### src/rtl/alu_seq_divider.sv
// Sequential unsigned divider that drives the shared execute-stage ALU.
// One restoring-division step per cycle: the ALU subtractor produces the
// trial difference, and an unsigned compare decides whether to keep it.
//
// Handshake: start is only sampled in IDLE, and nothing is queued. busy is
// high in CHECK and ITER. done pulses for one cycle with valid results.
// quotient, remainder and div_by_zero then hold until the next DONE.
module alu_seq_divider #(
   parameter int WIDTH = 32,
   parameter int CNT_W = 6
) (
   input  logic             clk,
   input  logic             rst_n,
   input  logic             start,
   input  logic [WIDTH-1:0] dividend,
   input  logic [WIDTH-1:0] divisor,
   output logic             busy,
   output logic             done,
   output logic [WIDTH-1:0] quotient,
   output logic [WIDTH-1:0] remainder,
   output logic             div_by_zero,
   output logic [WIDTH-1:0] alu_a,
   output logic [WIDTH-1:0] alu_b,
   output logic [3:0]       alu_ctrl,
   input  logic [WIDTH-1:0] alu_out,
   input  logic             alu_zero
);

   localparam logic [3:0] ALU_OR  = 4'b0001;
   localparam logic [3:0] ALU_ADD = 4'b0010;
   localparam logic [3:0] ALU_SUB = 4'b0110;

   typedef enum logic [1:0] {
      S_IDLE  = 2'd0,
      S_CHECK = 2'd1,
      S_ITER  = 2'd2,
      S_DONE  = 2'd3
   } state_t;

   // Current FSM state; checkers can bind to this signal directly.
   state_t           state;
   logic [WIDTH-1:0] q_r;   // dividend shifting out, quotient shifting in
   logic [WIDTH-1:0] d_r;   // latched divisor
   logic [WIDTH-1:0] r_r;   // partial remainder
   logic [CNT_W-1:0] cnt;   // remaining iteration steps

   logic [WIDTH:0]   t;
   logic             ge;
   logic [WIDTH-1:0] q_next;
   logic [WIDTH-1:0] r_next;

   // One restoring step. T[WIDTH] set means T already exceeds any divisor.
   // The compare is unsigned on purpose; ALU SLT would treat D as signed.
   always_comb begin
      t      = {r_r, q_r[WIDTH-1]};
      ge     = t[WIDTH] | (t[WIDTH-1:0] >= d_r);
      q_next = {q_r[WIDTH-2:0], ge};
      r_next = ge ? alu_out : t[WIDTH-1:0];
   end

   // ALU operand and operation select, decoded from state registers only.
   always_comb begin
      alu_a    = '0;
      alu_b    = '0;
      alu_ctrl = ALU_ADD;
      case (state)
         S_CHECK: begin
            alu_a    = d_r;
            alu_b    = '0;
            alu_ctrl = ALU_OR;
         end
         S_ITER: begin
            alu_a    = t[WIDTH-1:0];
            alu_b    = d_r;
            alu_ctrl = ALU_SUB;
         end
         default: begin
            alu_a    = '0;
            alu_b    = '0;
            alu_ctrl = ALU_ADD;
         end
      endcase
   end

   // Control FSM with registered status and result outputs.
   always_ff @(posedge clk) begin
      if (!rst_n) begin
         state       <= S_IDLE;
         q_r         <= '0;
         d_r         <= '0;
         r_r         <= '0;
         cnt         <= '0;
         busy        <= 1'b0;
         done        <= 1'b0;
         quotient    <= '0;
         remainder   <= '0;
         div_by_zero <= 1'b0;
      end else begin
         case (state)
            S_IDLE: begin
               done <= 1'b0;
               if (start) begin
                  q_r   <= dividend;
                  d_r   <= divisor;
                  r_r   <= '0;
                  busy  <= 1'b1;
                  state <= S_CHECK;
               end
            end
            S_CHECK: begin
               // D OR 0 through the ALU: the zero flag says the divisor is 0.
               if (alu_zero) begin
                  quotient    <= '1;
                  remainder   <= q_r;
                  div_by_zero <= 1'b1;
                  done        <= 1'b1;
                  busy        <= 1'b0;
                  state       <= S_DONE;
               end else begin
                  cnt   <= CNT_W'(WIDTH);
                  state <= S_ITER;
               end
            end
            S_ITER: begin
               r_r <= r_next;
               q_r <= q_next;
               cnt <= cnt - CNT_W'(1);
               if (cnt == CNT_W'(1)) begin
                  quotient    <= q_next;
                  remainder   <= r_next;
                  div_by_zero <= 1'b0;
                  done        <= 1'b1;
                  busy        <= 1'b0;
                  state       <= S_DONE;
               end
            end
            S_DONE: begin
               // start is ignored here; it is taken in the following IDLE.
               done  <= 1'b0;
               state <= S_IDLE;
            end
            default: begin
               state <= S_IDLE;
            end
         endcase
      end
   end

endmodule

### config.mk
export PLATFORM = asap7
export DESIGN_NAME = alu_seq_divider
export DESIGN_NICKNAME = d
export VERILOG_FILES = /design/src/rtl/alu_seq_divider.sv
export SDC_FILE = /design/constraint.sdc
export NUM_CORES = 1
export LEC_CHECK = 0
export BUFFER_PORTS_ARGS = -buffer_cell BUFx2_ASAP7_75t_R
export CORE_ASPECT_RATIO = 0.5
export CORE_MARGIN = 1
export CORE_UTILIZATION = 45
export CORNER = TC
export DETAILED_ROUTE_END_ITERATION = 8
export PLACE_DENSITY = 0.69
export SLEW_MARGIN = 15
export SYNTH_ARGS = -nofsm -noshare
export SYNTH_HDL_FRONTEND = slang
export SYNTH_SLANG_ARGS = --single-unit
### constraint.sdc
# times in ps, capacitances in fF
create_clock -name clk -period 1130 [get_ports clk]
set_input_delay 0 -clock clk [delete_from_list [all_inputs] [get_ports clk]]
set_output_delay 0 -clock clk [all_outputs]
set_load 2 [all_outputs]
# Word level (Yosys, flattened, before mapping)
# Index checks and enable logic that the tools add are counted.
# totals
reg_bits	171
in_bits	100
out_inout_bits	135
elab_cells	61
# op_classes
addsub	1
magnitude_cmp	1
eq_ne	8
n_mux	28
bitwise_logic	1
n_reduce_logical	12
# ops
operator	n
32-bit one-hot mux with 2 select lines	5
32-bit two-way mux	8
32-bit >= comparator	1
6-bit one-hot mux with 2 select lines	1
2-bit AND reduction	5
2-bit inequality test (second input constant)	4
2-bit one-hot mux with 4 select lines	1
6-bit by 1-bit == test with 1-bit output (second input constant)	1
1-bit two-way mux	6
6-bit two-way mux	1
1-bit one-hot mux with 3 select lines	2
3-bit one-hot mux with 2 select lines	1
6-bit by 1-bit subtractor with 6-bit output (second input constant)	1
2-bit == test (second input constant)	2
2-bit two-way mux	2
4-bit AND reduction	1
2-bit nonzero test	2
3-bit AND reduction	1
3-bit nonzero test	1
2-bit by 1-bit == test with 1-bit output (second input constant)	1
2-bit zero test	1
1-bit one-hot mux with 2 select lines	1
2-bit OR reduction	1
1-bit OR	1

# Depth between registers and ports, before layout
# depth
depth_word	5
depth_mapped	12
depth_no_buf	9

# Worst setup path after synthesis
# OpenSTA, ideal clock, no wires.
# synth_path
path_kind	register -> register
start	register d_r[6]
end	register remainder[14]
setup_ps	18.0
t_arrival_ps	378.9
t_required_ps	1112.0
path_slack_ps	733.1
stages_incl_launch_ff	12
path_buffers	2
synth_period_minus_slack_ps	396.9
cell_sequence	DFFHQNx1 > XNOR2x1 > OA211x2 > OA221x2 > OA21x2 > OA211x2 > OR5x2 > BUFx6f > BUFx6f > OR2x2 > AOI211x1 > OA21x2
# synth_via
elab_chain_len	5
# synth_lines
element	line	source
start, declared	43	logic [WIDTH-1:0] d_r;
start signal, assigned	104	d_r <= divisor;
32-bit >= comparator	56	ge = t[WIDTH] | (t[WIDTH-1:0] >= d_r);
1-bit OR	56	
32-bit two-way mux	58	r_next = ge ? alu_out : t[WIDTH-1:0];
32-bit two-way mux	128	if (cnt == CNT_W'(1)) begin
32-bit one-hot mux with 2 select lines	99	case (state)
end signal, assigned	114	remainder <= q_r;
end signal, assigned	130	remainder <= r_next;
end, declared	20	output logic [WIDTH-1:0] remainder,
# No other way between the ends. The select of a mux whose other input is x is not followed.
# A chain may end at the register's enable or synchronous reset.

# Worst setup path in the final report
# layout_path
start	register state[1]
end	output port alu_a[18]
# layout_via
elab_chain_len	2
word_cells_on_any_way	3
classes_between	eq/ne: 2; mux: 1
# layout_lines
element	line	source
start, declared	41	state_t state;
start signal, assigned	88	state <= S_IDLE;
start signal, assigned	107	state <= S_CHECK;
start signal, assigned	118	state <= S_DONE;
2-bit == test / 2-bit by 1-bit == test with 1-bit output (equally long branches)	66	case (state)
32-bit one-hot mux with 2 select lines *	66	
end, declared	22	output logic [WIDTH-1:0] alu_a,
# Every way passes the cells marked *; elsewhere a longest branch is shown, timed or not.

==> results.json <==
{
  "numCtsBuffers": 17,
  "tritoncts": "done",
  "critPathLaunchType": "flop",
  "cts_hold_buf": 246,
  "first_global_vias": 10700,
  "antenna_left": 0,
  "dpl.hpwl_mm": 2.48,
  "port_buffers": 233,
  "postCtsSetupBuffers": 0,
  "grt_pass1_wl_mm": 5.46,
  "root_buffer": "BUFx8",
  "synthDistinctLibCells": 34,
  "maxSlewHeadroom_pct": 21.2,
  "min_period_ps": 565,
  "syn_area_um2": 135,
  "die_w_um": 26.5,
  "drive_above_1_share_pct": 53.3,
  "routed.top_layer": "M5",
  "tightest_slew_ps": 252,
  "htree_levels": 4,
  "clock.fmax_ghz": 1.77,
  "postLayoutCellArea_um2": 175,
  "synth_seq_cells": 171,
  "fillers": 1478,
  "drt_iter0_drc": 245,
  "area_growth_pct": 29.5,
  "die-height_um": 14.2,
  "grt_usage_pct": 11.5,
  "final_max_slew_viol_count": 0,
  "cp.arrival_ps": 565,
  "finalCritPeriodShare_pct": 50.0,
  "synth.avg_cell_area_um2": 0.130,
  "place_congestion": 0.573,
  "clock_sinks": 171,
  "grt_max_degree": 90,
  "multiInputGateArea_um2": 71.2,
  "m4_length_um": 294,
  "startpoint": "state[1]",
  "fin_skew_ps": 8.46,
  "dieArea_um2": 377,
  "tns_ps": 0,
  "grt-ovfl-total": 0,
  "crit_type": "flop to output port",
  "leakage_nw": 163,
  "vias": 11600,
  "reg2reg_from": "state[1]",
  "path_max_fanout": 51,
  "finalWirelength_mm": 3.61,
  "hold_path_class": "primary input to flop",
  "wl_m2_mm": 1.49,
  "synth_nets": 1134,
  "cts.clk_slew.worst_paths_ps": 14,
  "powerDensity_nw_per_um2": 3380,
  "antenna_cells": 0,
  "wl_per_cell_um": 2.32,
  "end_kind": "output port",
  "clockBufferDepth": 2,
  "netlist_instances": 1034,
  "setup_violations": 0,
  "rsz0062_at_grt": "false",
  "clk_latency_ps": 81,
  "outcome": "finished, final reports clean",
  "row_count": 45,
  "min-delay-start": "dividend[24]",
  "layout.area.seq_um2": 49.9,
  "ctsResizeCount": 0,
  "worstPathRequired_ps": 1130,
  "seq_area_frac_synth_pct": 37.0,
  "hold_violations": 0,
  "yosys_warnings": 1,
  "dr.pass1.iters": 4,
  "drc": 0,
  "ir_worst_vdd_v": 0.00122,
  "drv_cap": 0,
  "nets": 1552,
  "start_util_pct": 45.5,
  "core_um2": 297,
  "vias_per_cell": 7.46,
  "io_pins": 235,
  "placedInstanceArea_um2": 148,
  "dr_wl_m3_mm": 1.59
}
-- Yosys cell counts --
| cell | count | area share (%) |
|---|---|---|
| AND4x1 | 3 | 0.23 |
| OR5x2 | 1 | 0.097 |
| OR5x1 | 1 | 0.087 |
| AOI221x1 | 1 | 0.15 |
| AO222x2 | 1 | 0.13 |
| AND5x1 | 2 | 0.17 |
| OA221x2 | 1 | 0.17 |
| AOI21x1 | 3 | 0.26 |
| BUFx2 | 82 | 4.4 |
| TIELOx1 | 1 | 0.032 |
| OR3x1 | 7 | 0.45 |
| MAJx2 | 3 | 0.29 |
| OAI22x1 | 62 | 6.7 |
| OAI21x1 | 18 | 1.6 |
| BUFx3 | 5 | 0.32 |
| AO221x1 | 33 | 3.6 |
| AND2x2 | 40 | 2.6 |
| NOR2x1 | 42 | 2.7 |
| INVx1 | 148 | 4.8 |
| AO21x1 | 27 | 1.8 |
| BUFx6f | 6 | 0.65 |
| DFFHQNx1 | 171 | 37 |
| OA22x2 | 4 | 0.43 |
| OR2x2 | 19 | 1.2 |
| OA211x2 | 77 | 6.7 |
| XOR2x2 | 4 | 0.48 |
| AO22x1 | 11 | 1.1 |
| XNOR2x1 | 3 | 0.39 |
| AOI211x1 | 49 | 6.4 |
| NAND2x1 | 88 | 5.7 |
| OA21x2 | 94 | 7.1 |
| AND3x1 | 15 | 0.97 |
| AOI22x1 | 1 | 0.11 |
| XNOR2x2 | 11 | 1.3 |
-- metal layers --
| metal | up-vias | global-route usage (%) |
|---|---|---|
| M5 | 0 | 4.36 |
| M3 | 792 | 21.3 |
| M1 | 4404 | - |
| M7 | - | 0 |
| M4 | 214 | 2.57 |
| M6 | 0 | 0 |
| M2 | 6189 | 27.7 |
-- path summary, 6_finish.rpt --
kind               end  slack [ps]  cells past startpoint
min reg2reg     r_r[3]          64                      1
max reg2reg     cnt[5]         606                      7
max          alu_a[18]         565                      6
min            q_r[24]           2                      6
-- registers in the layout (all words and copies together) (netlist names) --
name         count
d_r             32
q_r             32
quotient        32
r_r             32
remainder       32
cnt              6
state            2
busy             1
div_by_zero      1
done             1
-- per-stage QoR --
stage | setup slack (ps) | instances | hold WS (ps) | util, % | total power, W
final | 565 | 1554 | 2.13 | 58.9 | 0.000590
after global routing | 540 | 1554 | 0.295 | 58.9 | 0.000604
after CTS | 565 | 1550 | 0.143 | 58.8 | 0.000590
after detailed placement | 602 | 1273 | 35.9 | 49.9 | 0.000362
after global placement | 610 | 1273 | 35.9 | 49.9 | 0.000361
after floorplan | 733 | 1034 | 19.4 | - | 0.000335
-- kinds of logic after synthesis --
logic type,share of synthesized area [%]
AOI/OAI and AO/OA,36.0
buffers and inverters,10.2
and+or+nand+nor,14.3
DFF,37.0
xor gates and xnor gates,2.17
adders and majority gates,0.292
other,0.0324
-- area by class of cell --
cell class	instances	area share, %
inverters	148	3.72
tie cells	1	0.0251
flip-flops and latches	171	28.6
repair buffers	492	20.7
clock buffers	24	3.95
well taps	90	1.50
clock inverters	7	0.794
multi-input cells	621	40.8
-- critical path: stages, from the launching register on --
cell and delay [ps]:
DFFHQNx1 69, INVx1 60, NAND2x1 41, BUFx3 94
INVx1 122, AO22x1 56, BUFx2 26
-- cell usage in the layout, fill, tap and decap left out, types with 3 or more instances in the layout --
master,Yosys,final
AND2x2,40,40
AND4x1,3,3
BUFx2,82,484
NOR2x1,42,42
AO22x1,11,11
OAI22x1,62,62
OA22x2,4,4
OR3x1,7,7
XOR2x2,4,4
MAJx2,3,3
XNOR2x1,3,3
AOI21x1,3,3
BUFx3,5,8
AND3x1,15,15
BUFx16f,0,16
INVx1,148,147
DFFHQNx1,171,171
OA21x2,94,94
NAND2x1,88,88
OAI21x1,18,18
AO21x1,27,25
AOI211x1,49,49
XNOR2x2,11,11
OR2x2,19,19
OA211x2,77,77
AO221x1,33,33
-- report_power, final --
group / total (W) / internal, W / switching [W] / leakage (nW)
Sequential: 0.000234 / 0.000211 / 0.0000226 / 38.2
Combinational: 0.000143 / 0.0000674 / 0.0000751 / 113
Clock: 0.000214 / 0.000133 / 0.0000805 / 11.8
Total: 0.000590 / 0.000412 / 0.000178 / 163
(Power assumes the default switching activity.)
